<file path="src/rtl/wb_arb_pkg.sv">
// Shared types and defaults for the register-file writeback port arbiter.
package wb_arb_pkg;

    // Register written by link (JAL/JALR) instructions
    localparam int unsigned LINK_REG_DEF = 31;

    // Source of the registered register-file write
    typedef enum logic [1:0] {
        WB_NONE = 2'b00,
        WB_PIPE = 2'b01,
        WB_MDU  = 2'b10
    } wb_src_t;

    // Arbiter state: NORMAL arbitration, or a single forced MDU cycle
    typedef enum logic {
        NORMAL = 1'b0,
        FORCE  = 1'b1
    } arb_state_t;

endpackage

</file>
<file path="src/rtl/wb_hold_slot.sv">
// Single-entry buffer for an MDU result waiting for the register-file write port.
// Results aimed at register 0 are accepted and discarded.
module wb_hold_slot #(
    parameter int unsigned DATA_W = 32,
    parameter int unsigned ADDR_W = 5
) (
    input  logic              Clk,
    input  logic              Rst,
    input  logic              in_valid,
    input  logic [ADDR_W-1:0] in_rd,
    input  logic [DATA_W-1:0] in_data,
    input  logic              clr,
    output logic              ready,
    output logic              hold_v,
    output logic [ADDR_W-1:0] hold_rd,
    output logic [DATA_W-1:0] hold_data
);

    // Accepting only while empty keeps clear and load mutually exclusive
    assign ready = !hold_v && !Rst;

    // Slot storage: clear on grant, load on accept of a non-zero destination
    always_ff @(posedge Clk) begin
        if (Rst) begin
            hold_v    <= 1'b0;
            hold_rd   <= '0;
            hold_data <= '0;
        end else if (clr) begin
            hold_v    <= 1'b0;
        end else if (in_valid && ready && (in_rd != '0)) begin
            hold_v    <= 1'b1;
            hold_rd   <= in_rd;
            hold_data <= in_data;
        end
    end

endmodule

</file>
<file path="src/rtl/wb_port_arbiter.sv">
// Arbitrates the single register-file write port between the MEM/WB stream and
// the buffered MDU result, forcing a one-cycle pipeline stall when the MDU
// result has been denied too long.
// Optional: define WB_STATS_EN to add stall_cnt / mdu_wr_cnt statistics outputs.
module wb_port_arbiter
    import wb_arb_pkg::*;
#(
    parameter int unsigned DATA_W       = 32,
    parameter int unsigned ADDR_W       = 5,
    parameter int unsigned LINK_REG     = LINK_REG_DEF,
    parameter int unsigned STARVE_LIMIT = 4
) (
    input  logic              Clk,
    input  logic              Rst,
    input  logic              pipe_valid,
    input  logic              pipe_regwrite,
    input  logic              pipe_memtoreg,
    input  logic              pipe_link,
    input  logic [DATA_W-1:0] pipe_rdata,
    input  logic [DATA_W-1:0] pipe_alu,
    input  logic [DATA_W-1:0] pipe_pcadd,
    input  logic [ADDR_W-1:0] pipe_rd,
    output logic              pipe_stall,
    input  logic              mdu_valid,
    output logic              mdu_ready,
    input  logic [ADDR_W-1:0] mdu_rd,
    input  logic [DATA_W-1:0] mdu_data,
    output logic              rf_we,
    output logic [ADDR_W-1:0] rf_waddr,
    output logic [DATA_W-1:0] rf_wdata,
    output logic [1:0]        wb_src
`ifdef WB_STATS_EN
    ,
    output logic [31:0]       stall_cnt,
    output logic [31:0]       mdu_wr_cnt
`endif
);

    localparam int unsigned    CNT_W   = $clog2(STARVE_LIMIT + 1);
    localparam logic [CNT_W-1:0] CNT_MAX = CNT_W'(STARVE_LIMIT);

    arb_state_t        state_q, state_d;
    logic [CNT_W-1:0]  starve_q, starve_d;
    logic              grant_pipe, grant_hold;
    wb_src_t           src_d;

    logic              preq;
    logic [ADDR_W-1:0] pipe_waddr;
    logic [DATA_W-1:0] pipe_wdata;

    logic              hold_v;
    logic [ADDR_W-1:0] hold_rd;
    logic [DATA_W-1:0] hold_data;

    // Pipeline write request: link overrides both address and data
    always_comb begin
        pipe_waddr = pipe_link ? ADDR_W'(LINK_REG) : pipe_rd;
        pipe_wdata = pipe_link ? pipe_pcadd : (pipe_memtoreg ? pipe_rdata : pipe_alu);
        preq       = pipe_valid && pipe_regwrite && (pipe_waddr != '0);
    end

    wb_hold_slot #(
        .DATA_W (DATA_W),
        .ADDR_W (ADDR_W)
    ) u_hold_slot (
        .Clk       (Clk),
        .Rst       (Rst),
        .in_valid  (mdu_valid),
        .in_rd     (mdu_rd),
        .in_data   (mdu_data),
        .clr       (grant_hold),
        .ready     (mdu_ready),
        .hold_v    (hold_v),
        .hold_rd   (hold_rd),
        .hold_data (hold_data)
    );

    // State and starvation counter registers
    always_ff @(posedge Clk) begin
        if (Rst) begin
            state_q  <= NORMAL;
            starve_q <= '0;
        end else begin
            state_q  <= state_d;
            starve_q <= starve_d;
        end
    end

    // Grant selection, starvation tracking and next state
    always_comb begin
        state_d    = state_q;
        starve_d   = starve_q;
        grant_pipe = 1'b0;
        grant_hold = 1'b0;
        src_d      = WB_NONE;
        case (state_q)
            NORMAL: begin
                if (preq) begin
                    grant_pipe = 1'b1;
                end else if (hold_v) begin
                    grant_hold = 1'b1;
                end
                if (hold_v && !grant_hold) begin
                    if (starve_q != CNT_MAX) begin
                        starve_d = starve_q + CNT_W'(1);
                    end
                    if (starve_d == CNT_MAX) begin
                        state_d = FORCE;
                    end
                end else begin
                    starve_d = '0;
                end
            end
            FORCE: begin
                // Pipe is frozen by the stall and re-presents next cycle
                grant_hold = hold_v;
                starve_d   = '0;
                state_d    = NORMAL;
            end
            default: begin
                state_d = NORMAL;
            end
        endcase
        if (grant_pipe) begin
            src_d = WB_PIPE;
        end else if (grant_hold) begin
            src_d = WB_MDU;
        end
    end

    assign pipe_stall = (state_q == FORCE);

    // Registered write port; address and data hold when nothing is granted
    always_ff @(posedge Clk) begin
        if (Rst) begin
            rf_we    <= 1'b0;
            rf_waddr <= '0;
            rf_wdata <= '0;
            wb_src   <= WB_NONE;
        end else begin
            rf_we  <= grant_pipe || grant_hold;
            wb_src <= src_d;
            if (grant_pipe) begin
                rf_waddr <= pipe_waddr;
                rf_wdata <= pipe_wdata;
            end else if (grant_hold) begin
                rf_waddr <= hold_rd;
                rf_wdata <= hold_data;
            end
        end
    end

`ifdef WB_STATS_EN
    // Saturating counters of forced-stall cycles and MDU writes
    always_ff @(posedge Clk) begin
        if (Rst) begin
            stall_cnt  <= '0;
            mdu_wr_cnt <= '0;
        end else begin
            if ((state_q == FORCE) && (stall_cnt != '1)) begin
                stall_cnt <= stall_cnt + 32'd1;
            end
            if (grant_hold && (mdu_wr_cnt != '1)) begin
                mdu_wr_cnt <= mdu_wr_cnt + 32'd1;
            end
        end
    end
`endif

endmodule

</file>
<file path="config.mk">
export PLATFORM = ihp-sg13g2
export DESIGN_NAME = wb_port_arbiter
export DESIGN_NICKNAME = d
export VERILOG_FILES = /design/src/rtl/wb_arb_pkg.sv /design/src/rtl/wb_hold_slot.sv /design/src/rtl/wb_port_arbiter.sv
export SDC_FILE = /design/constraint.sdc
export NUM_CORES = 1
export LEC_CHECK = 0
export CORE_ASPECT_RATIO = 1.5
export CORE_MARGIN = 24
export CORE_UTILIZATION = 32
export CTS_CLUSTER_SIZE = 8
export DETAILED_ROUTE_END_ITERATION = 7
export DONT_BUFFER_PORTS = 1
export GPL_TIMING_DRIVEN = 0
export PLACE_DENSITY = 0.54
export SLEW_MARGIN = 30
export SYNTH_ARGS = -nofsm -noshare
export SYNTH_HDL_FRONTEND = slang
export SYNTH_SLANG_ARGS = --single-unit
</file>
<file path="constraint.sdc">
create_clock -name Clk -period 1 [get_ports Clk]
set_input_delay 0.1 -clock Clk [delete_from_list [all_inputs] [get_ports Clk]]
set_output_delay 0.1 -clock Clk [all_outputs]
set_load 0.03 [all_outputs]
</file>
**After elaboration in Yosys (flattened, before gate mapping)**

Cells that the tools add are included.

- Flip-flop bits (word level): 82
- Input port bits: 145
- Output and inout port bits: 42
- Word-level logic and storage cells: 54

- $add $sub $neg: 1
- Equal/unequal tests: 2
- Mux-type cells: 23
- Bitwise operators: 2
- Reduce and logical (&&, ||, !) cells: 16

Operators with widths:

| kind | number |
|---|---|
| $mux 32 | 4 |
| $mux 5 | 3 |
| $mux 3 | 4 |
| $reduce_bool 5->1 | 2 |
| $mux 1 | 8 |
| $logic_and 1x1->1 | 6 |
| $pmux 3 s2 | 1 |
| $pmux 1 s2 | 2 |
| $reduce_or 2->1 | 2 |
| $add 3x1->3 const B | 1 |
| $eq 3x3->1 const B | 1 |
| $logic_not 1->1 | 3 |
| $ne 3x3->1 const B | 1 |
| $mux 2 | 1 |
| $not 1->1 | 2 |
| $reduce_and 2->1 | 1 |
| $reduce_bool 2->1 | 1 |
| $logic_or 1x1->1 | 1 |

**Depth between registers and ports, before layout**

Gate-level depths: netlist of the first run.

- Word-level depth: 13
- Gate-level depth with buffers: 9
- Depth with buffers taken out: 4

**Hierarchy**

A second synthesis of the first run with hierarchy kept.

- Cells, all modules: 511
- Area total of the unflattened synthesis: 8,839.8 um^2

Modules (own cells, without submodules):

| module | times used | cells each | area each (um^2) |
|---|---|---|---|
| wb_port_arbiter | 1 | 381 | 5,673.6 |
| wb_hold_slot | 1 | 130 | 3,166.1 |

**Worst setup path after synthesis of the first run**

OpenSTA, ideal clock, no wires.

- Path type: register -> register
- Start: register u_hold_slot.hold_v
- End: register u_hold_slot.hold_data[11]
- Setup time: 0.122 ns
- Data arrival time: 1.036 ns
- Data required time: 0.878 ns
- Slack: -0.157 ns
- Stages on the path, launching flop included: 10
- Cell sequence: dfrbpq_1 > buf_4 > nor2_2 > and2_1 > buf_2 > and2_1 > buf_8 > buf_16 > buf_16 > mux2_1

- Elaborated cells between the ends (all ways): 10
- Classes of those cells: mux: 4; bitwise: 1; reduce/logical: 5

RTL lines:

| what | line | text |
|---|---|---|
| start, declared | wb_hold_slot.sv:14 | `output logic hold_v,` |
| start signal, assigned | wb_hold_slot.sv:25 | `hold_v <= 1'b0;` |
| start signal, assigned | wb_hold_slot.sv:29 | `hold_v <= 1'b0;` |
| start signal, assigned | wb_hold_slot.sv:31 | `hold_v <= 1'b1;` |
| $logic_not 1->1 | wb_hold_slot.sv:20 | `assign ready = !hold_v && !Rst;` |
| $logic_and 1x1->1 | wb_hold_slot.sv:20 |  |
| net mdu_ready | wb_port_arbiter.sv:25 | `output logic mdu_ready,` |
| $logic_and 1x1->1 (2 in series) | wb_hold_slot.sv:30 | `end else if (in_valid && ready && (in_rd != '0)) begin` |
| $reduce_and 2->1 (no line) | n/a |  |
| end signal, assigned | wb_hold_slot.sv:33 | `hold_data <= in_data;` |
| end, declared | wb_hold_slot.sv:16 | `output logic [DATA_W-1:0] hold_data` |

The timed path passes the listed nets, and every way through them passes these cells. The select of a mux whose other input is x is not followed.
A chain may end at the register's enable or synchronous reset.

**Worst setup path in the final report of the first run**

- Start: register u_hold_slot.hold_v
- End: register u_hold_slot.hold_data[12]

The elaborated chain is that of the path after synthesis.

==> summary.txt, run 1 <==
Core area: 0.0264 mm²
Sequential share of the synthesized area: 46.2%
GRT Overall Usage: 7.23%
Clk Tree Root Cell: buf_8
Crit path time final: 1.25 ns
Psw: 1.82 mW
FF+latch count, synth: 82
Metal4 WL: 295 µm
Bufs and invs on worst path: 4
Top cells by area, synth: dfrbpq_1 46%, mux2_1 21%, nand2b_1 4.0%
Drt total wl: 24.6 mm
Antenna cells: 0
Die Ht: 250 µm
Worst VDD drop: 11800 µV
Clk_skew: 0.00287 ns
CP arrival: 1.42 ns
Hold Crit Start: pipe_pcadd[24]
Worst hold slack: 0.0673 ns
Clk slew on worst S/H paths: 0.03 ns
Most used cell, CP: buf_16
Yosys Warn Count: 1
CTS tree: built
CP startpoint: u_hold_slot.hold_v
H-tree depth: 4
RSZ-0062 raised after global routing: yes
Worst-skew pair later-pin latency: 0.30 ns
Number of global-route vias before repair: 4025
Post-layout nets: 814
Cell area after synthesis: 0.00870 mm²
Post-route cell area: 0.0118 mm²
Required time worst endpoint: 1.18 ns
Logic pwr share: 11.8%
Internal power: 7.84 mW
FP Rows: 52
Leak: 1000 nW
Post-layout util: 44.8%
Crit path max fanout: 5
Routability cong.: 0.571
Final Max Slew Viols: 0
Post-DR vias/cell: 5.50
Final hold violations: 0
Sequential Power Share: 50.9%
Total iterations of the first detailed-routing run: 4
Switching share of total power: 18.8%
Drt wl/cell: 36.1 µm
Slowest CP cell: dfrbpq_2
Crit path launch type: register
Commonest non-fill, non-tap cells in the layout: 102 x mux2_1, 82 x tiehi, 80 x dfrbpq_1, 48 x buf_1, 42 x dlygate4sd3_1
Clock buffer depth: 2
Worst Reg-to-Reg Cells: 8
Routed Antenna Nets: 0
FF-to-FF setup slack: -0.25 ns
Wire length on Metal2: 13.6 mm
Max-fanout violation count: 1
CP cell instances: nor2_2 -> and2_2 -> and2_2 -> buf_16 -> buf_16 -> buf_16 -> buf_1 -> mux2_1
Placed cell areas: 0.00955 mm²
Final Worst Setup Slack: -0.247 ns
CTS Buf Count: 17
Worst relative slew slack: 88.1%
Hold EP: rf_wdata[24]
Cell taking the most area after synthesis: dfrbpq_1
CP Capture Type: register
CTS sink cnt: 82
Port bufs: 0
Avg Cell Area, Syn: 18.4 µm²
DP HPWL: 20.1 mm
Share of cells above drive strength 1: 14.2%
Synth top area share: 46.2%
Worst R2R Start: u_hold_slot.hold_v
Setup violators final: 77
DR top layer: Metal4
Hold crit path type: in2reg
Worst path max stage delay: 0.19 ns
Initial antenna violation count: 0
Area grow syn2layout: 35.9%
IO Count: 187
Failing checks: fanout limit, setup timing
FF-to-FF End: u_hold_slot.hold_data[12]
Largest net degree at the start of global routing: 17
Remaining Overflow, GRT: 0
Post-route clock period utilization: 125%
DR DRC count: 0
First-pass GRT wire length: 34.6 mm
Hold Path Stages: 4
Fmax: 0.802 GHz
Power per cell area: 817 mW/mm²
Worst slew pin tran: 0.299 ns
Die X: 183 µm
Outcome: finished with violations
Well Taps: 0
Commonest non-fill, non-tap cell in the layout: mux2_1
Final-layout fill cell count: 1565
Die outline area: 0.0457 mm²
Clk pwr share: 37.3%
Starting Density: 32.9%
Critical Setup Path Class: reg2reg
Metal3 routed WL: 10.7 mm
Vias: 3747
CP delay by family, top: simple AND/OR/NAND/NOR gates
Post-Syn Instances: 473
Netlist cell types: 26
MaxCap Viol Count: 0
1st-iter DRT viols: 120
-- state kept, by name, summed over array words and instances, names as in the netlist --
register / cells
pipe_stall: 1
rf_waddr: 5
rf_wdata: 32
rf_we: 1
starve_q: 3
u_hold_slot.hold_data: 32
u_hold_slot.hold_rd: 5
u_hold_slot.hold_v: 1
wb_src: 2
-- metal layers --
layer | track usage, % | vias to the layer above
Metal1 | - | 1995
Metal2 | 18.6 | 1722
Metal3 | 11.2 | 30
Metal4 | 0 | 0
Metal5 | 0 | -
-- synthesized netlist by cell type --
cell type  number
xnor2_1         1
and2_1         34
a21oi_1        34
buf_16          5
nor3_2          3
inv_1           1
nor2b_1        34
nand3b_1        2
nor2_2          1
nor4_1          1
nor3_1          9
buf_8           6
dfrbpq_1       82
a21oi_2         1
nand2_1         5
buf_1          20
nand2b_1       38
nor2_1         44
a21o_1          1
mux2_1        102
xor2_1          1
tiehi           1
buf_2           8
buf_4           2
o21ai_1        36
nor4_2          1
-- power by group through the flow --
stage | clock (mW) | sequential [mW] | combinational [mW]
after floorplan | 0 | 4.91 | 0.691
after global placement | 0 | 4.96 | 0.833
after detailed placement | 0 | 4.96 | 0.891
after CTS | 3.69 | 4.92 | 1.10
after global routing | 3.82 | 4.94 | 1.25
final | 3.60 | 4.92 | 1.14
-- worst reg2reg max path, stage by stage, from the launching register on --
cell      delay [ns]
dfrbpq_2        0.19
nor2_2          0.16
and2_2          0.17
and2_2          0.14
buf_16          0.09
buf_16          0.07
buf_16          0.07
buf_1           0.08
mux2_1          0.16
-- worst max path at each step --
| stage | to | slack, ns | cells after the start |
|---|---|---|---|
| after floorplan | u_hold_slot.hold_data[11] | -0.15 | 9 |
| after global placement | u_hold_slot.hold_data[12] | -0.31 | 9 |
| after detailed placement | u_hold_slot.hold_data[18] | -1.01 | 11 |
| after CTS | u_hold_slot.hold_data[20] | -0.26 | 8 |
| after global routing | u_hold_slot.hold_data[12] | -0.29 | 8 |
| final | u_hold_slot.hold_data[12] | -0.25 | 8 |
-- per-stage QoR --
step                      std cells  setup TNS [ns]  total power [mW]  worst slack (ns)
after global placement          554          -14.87              5.79            -0.315
final                           681          -13.46              9.66            -0.247
after detailed placement        587          -42.93              5.85             -1.01
after floorplan                 554           -3.94              5.60            -0.148
after CTS                       670          -15.43              9.71            -0.258
after global routing            681          -17.68              10.0            -0.288
-- final cells by class --
type                    instances  area [µm²]  area share, %
tie cells                      82         595           5.03
clock inverters                14        76.2          0.644
multi-input cells             348        4170           35.2
repair buffers                102        1710           14.4
clock buffers                  17         749           6.34
inverters                       1        10.9         0.0920
plain buffers                  35         501           4.23
flip-flops and latches         82        4020           34.0
-- cells by family (layout without fill, tap and decap cells) --
| group | count (synthesis) | in the layout | share of synthesized area [%] |
|---|---|---|---|
| buffers and inverters | 42 | 169 | 7.13 |
| DFF | 82 | 82 | 46.2 |
| xor gates and xnor gates | 2 | 2 | 0.334 |
| AOI/OAI and AO/OA | 72 | 72 | 7.61 |
| and+or+nand+nor | 172 | 172 | 17.4 |
| muxes | 102 | 102 | 21.3 |
| other | 1 | 82 | 0.0834 |
-- what timing repair did --
action,CTS,global route
endpoints found under the hold margin,42,1
endpoints found under the setup margin,82,81
gates cloned,0,0
pin swaps,11,8
gates resized for setup,55,39
hold buffers,41,1
setup buffers,14,14
(Power assumes the default switching activity.)
==> run 2: changes to the inputs <==
--- a/config.mk
+++ b/config.mk
@@ -5,9 +5,11 @@
 export SDC_FILE = /design/constraint.sdc
 export NUM_CORES = 1
 export LEC_CHECK = 0
+export ABC_AREA = 1
 export CORE_ASPECT_RATIO = 1.5
 export CORE_MARGIN = 24
 export CORE_UTILIZATION = 32
+export CTS_BUF_LIST = sg13g2_buf_8 sg13g2_buf_16
 export CTS_CLUSTER_SIZE = 8
 export DETAILED_ROUTE_END_ITERATION = 7
 export DONT_BUFFER_PORTS = 1
==> run 2 against run 1 <==
  * The run ends with hold timing, fanout limit, setup timing unresolved
  * Combinational power about the same
  * Register-to-register slack about the same
  * Critical endpoint is now u_hold_slot.hold_data[16]
  * Critical path depth up 1
  * Routed wire length up 10%
  * Largest power group unchanged
  * Synthesized cell count up 28%
  * Fmax up 0.64%
==> summary.txt, run 2 <==
Outcome: finished with violations
Failing checks: hold timing, fanout limit, setup timing
Post-DR vias/cell: 5.61 (+1.9%)
Wire length on Metal2: 14.4 mm (+5.8%)
Crit path launch type: register
Initial antenna violation count: 0 (unchanged)
Placed cell areas: 0.00955 mm² (unchanged)
Cell area after synthesis: 0.00865 mm² (-0.56%)
Share of cells above drive strength 1: 16.9% (+2.6 points)
Total iterations of the first detailed-routing run: 4 (unchanged)
Post-layout util: 46.7% (+1.9 points)
CP Capture Type: register
1st-iter DRT viols: 219 (+83%)
IO Count: 187 (unchanged)
Final Max Slew Viols: 0 (unchanged)
Clk Tree Root Cell: buf_8
Top cells by area, synth: dfrbpq_1 46%, nand2_1 9.1%, nand3_1 6.2%
Clk slew on worst S/H paths: 0.03 ns (about the same)
Core area: 0.0263 mm² (-0.36%)
Crit path time final: 1.24 ns (-0.00794 ns)
CTS sink cnt: 82 (unchanged)
RSZ-0062 raised after global routing: yes
Cell taking the most area after synthesis: dfrbpq_1
Synth top area share: 46.4% (+0.26 points)
Post-route cell area: 0.0123 mm² (+4.0%)
Hold buffer count at CTS: 40 (-2.4%)
Remaining Overflow, GRT: 0 (unchanged)
H-tree depth: 4 (unchanged)
Netlist cell types: 24 (-7.7%)
Commonest non-fill, non-tap cell in the layout: nand2_1
Top-count cell post-synth: nand2_1
Post-layout nets: 957 (+18%)
Commonest cells post-synth: 108 x nand2_1, 82 x dfrbpq_1, 59 x nand3_1
Drt total wl: 27.2 mm (+10%)
Starting Density: 32.9% (-0.068 points)
Required time worst endpoint: 1.17 ns (about the same)
DR DRC count: 0 (unchanged)
Die X: 182 µm (-0.21%)
DP HPWL: 22.6 mm (+12%)
Routability cong.: 0.620 (+8.7%)
Sequential share of the synthesized area: 46.4% (+0.26 points)
Worst slew pin tran: 0.255 ns (-0.0444 ns)
Commonest non-fill, non-tap cells in the layout: 86 x nand2_1, 82 x tiehi, 80 x dfrbpq_1, 70 x inv_1, 59 x nand3_1
Port bufs: 0 (unchanged)
Drt wl/cell: 33.0 µm (-8.7%)
Clk_skew: 0.00497 ns (+0.00210 ns)
CP startpoint: u_hold_slot.hold_v
Slowest CP cell: nor2_2
Critical Setup Path Class: reg2reg
Final hold violations: 1 (+1)
Number of global-route vias before repair: 4839 (+20%)
Clock buffer depth: 2 (unchanged)
Post-route clock period utilization: 124% (-0.79 points)
FP Rows: 52 (unchanged)
Worst-skew pair later-pin latency: 0.29 ns (about the same)
Antenna cells: 0 (unchanged)
Metal4 WL: 709 µm (+140%)
Fmax: 0.807 GHz (+0.64%)
Die outline area: 0.0455 mm² (-0.43%)
Final Worst Setup Slack: -0.239 ns (+0.00794 ns)
First-pass GRT wire length: 39.2 mm (+13%)
Routed Antenna Nets: 0 (unchanged)
Leading register cell type out of synthesis: dfrbpq_1
Worst hold slack: -0.0110 ns (-0.0783 ns)
Well Taps: 0 (unchanged)
Worst relative slew slack: 89.8% (+1.8 points)
Power per cell area: 779 mW/mm² (-4.6%)
Largest net degree at the start of global routing: 17 (unchanged)
Most used cell, CP: buf_8
Worst VDD drop: 14600 µV (+24%)
Leak: 967 nW (-3.8%)
FF+latch count, synth: 82 (unchanged)
Placed cells: 731 (+25%)
Metal3 routed WL: 12.1 mm (+13%)
Hold Crit Start: mdu_data[15]
MaxCap Viol Count: 0 (unchanged)
CTS Buf Count: 17 (unchanged)
Vias: 4622 (+23%)
Die Ht: 249 µm (-0.23%)
Worst path max stage delay: 0.21 ns (+0.02 ns)
CP cell instances: nor2_2 -> and2_1 -> nand2_2 -> buf_8 -> buf_16 -> buf_1 -> buf_4 -> buf_8 -> a21oi_1
Yosys Warn Count: 1 (unchanged)
CP arrival: 1.40 ns (-0.02 ns)
Final std cells w/o fill: 824 (+21%)
Avg Cell Area, Syn: 14.3 µm² (-23%)
Area grow syn2layout: 42.1%
CTS tree: built
Crit path max fanout: 8 (+3)
Post-Syn Instances: 607 (+28%)
Worst R2R Start: u_hold_slot.hold_v
Hold crit path type: in2reg
Setup violators final: 78 (+1.3%)
Max-fanout violation count: 1 (unchanged)
Regs by FF count: rf_wdata x32, u_hold_slot.hold_data x32
GRT Overall Usage: 8.07% (+0.85 points)
==> run 2: changes by cell type in the layout (fill, tap and decap cells not counted), moves of 17 or more <==
| cell | change |
|---|---|
| nand2_2 | +26 |
| inv_1 | +56 |
| and2_1 | -31 |
| nand3_1 | +59 |
| nand2_1 | +81 |
| a22oi_1 | +17 |
| mux2_1 | -102 |
==> run 2: cell families after synthesis <==
logic type	count (synthesis)	share of synthesized area, %
AO/OA/AOI/OAI	112	12.1
XOR/XNOR	1	0.168
buffers and inverters	107	11.0
flip-flops	82	46.4
other	1	0.0839
AND/OR/NAND/NOR	304	30.3
==> run 2: cell type report <==
class / count / area (µm²)
fill: 1587 / 14000
sequential: 82 / 4020
multi-input combinational: 417 / 3840
timing repair buffer: 107 / 1920
buffer: 46 / 760
clock buffer: 17 / 749
tie: 82 / 595
inverter: 59 / 330
clock inverter: 14 / 76.2
==> run 2: what timing repair did <==
action / in CTS / in global routing
setup buffers: 21 / 5
gates resized for setup: 125 / 33
pin swaps: 29 / 14
endpoints found under the hold margin: 40 / 1
endpoints found under the setup margin: 81 / 81
==> run 2: stage by stage <==
stage	worst slack, ns	power [mW]	setup TNS [ns]
5_1_grt	-0.335	9.89	-18.19
4_1_cts	-0.297	9.60	-14.23
6_report	-0.239	9.58	-12.25
3_5_place_dp	-0.710	5.69	-44.52
2_1_floorplan	-0.0149	5.41	-0.326
3_3_place_gp	-0.256	5.61	-12.01
==> run 2: where the power goes <==
part | internal [mW] | switching, mW | total [mW]
sequential | 4.70 | 0.187 | 4.89
combinational | 0.592 | 0.534 | 1.13
clock | 2.43 | 1.13 | 3.56
total | 7.73 | 1.85 | 9.58
==> run 2: metal layers <==
layer   up-vias  global-route usage [%]  share of wire [%]
Metal1     2407                       -                  -
Metal3      106                    12.7                 44
Metal5        -                       0              0.055
Metal2     2105                    20.4                 53
Metal4        4                       0                2.6
==> run 2: worst paths after layout <==
kind                                                   to  depth (start not counted)  slack (ns)
worst max-delay path            u_hold_slot.hold_data[16]                          9       -0.24
worst min-delay path            u_hold_slot.hold_data[15]                          2       -0.01
worst max register to register  u_hold_slot.hold_data[16]                          9       -0.24
worst min register to register  u_hold_slot.hold_data[15]                          2        0.29
==> run 2: worst max-delay path: cells and delay by family, from the launching register on <==
family,cells,cell delay [ns]
compound gates,1,0.08
simple gates,3,0.44
flops,1,0.18
buf+inv,5,0.42
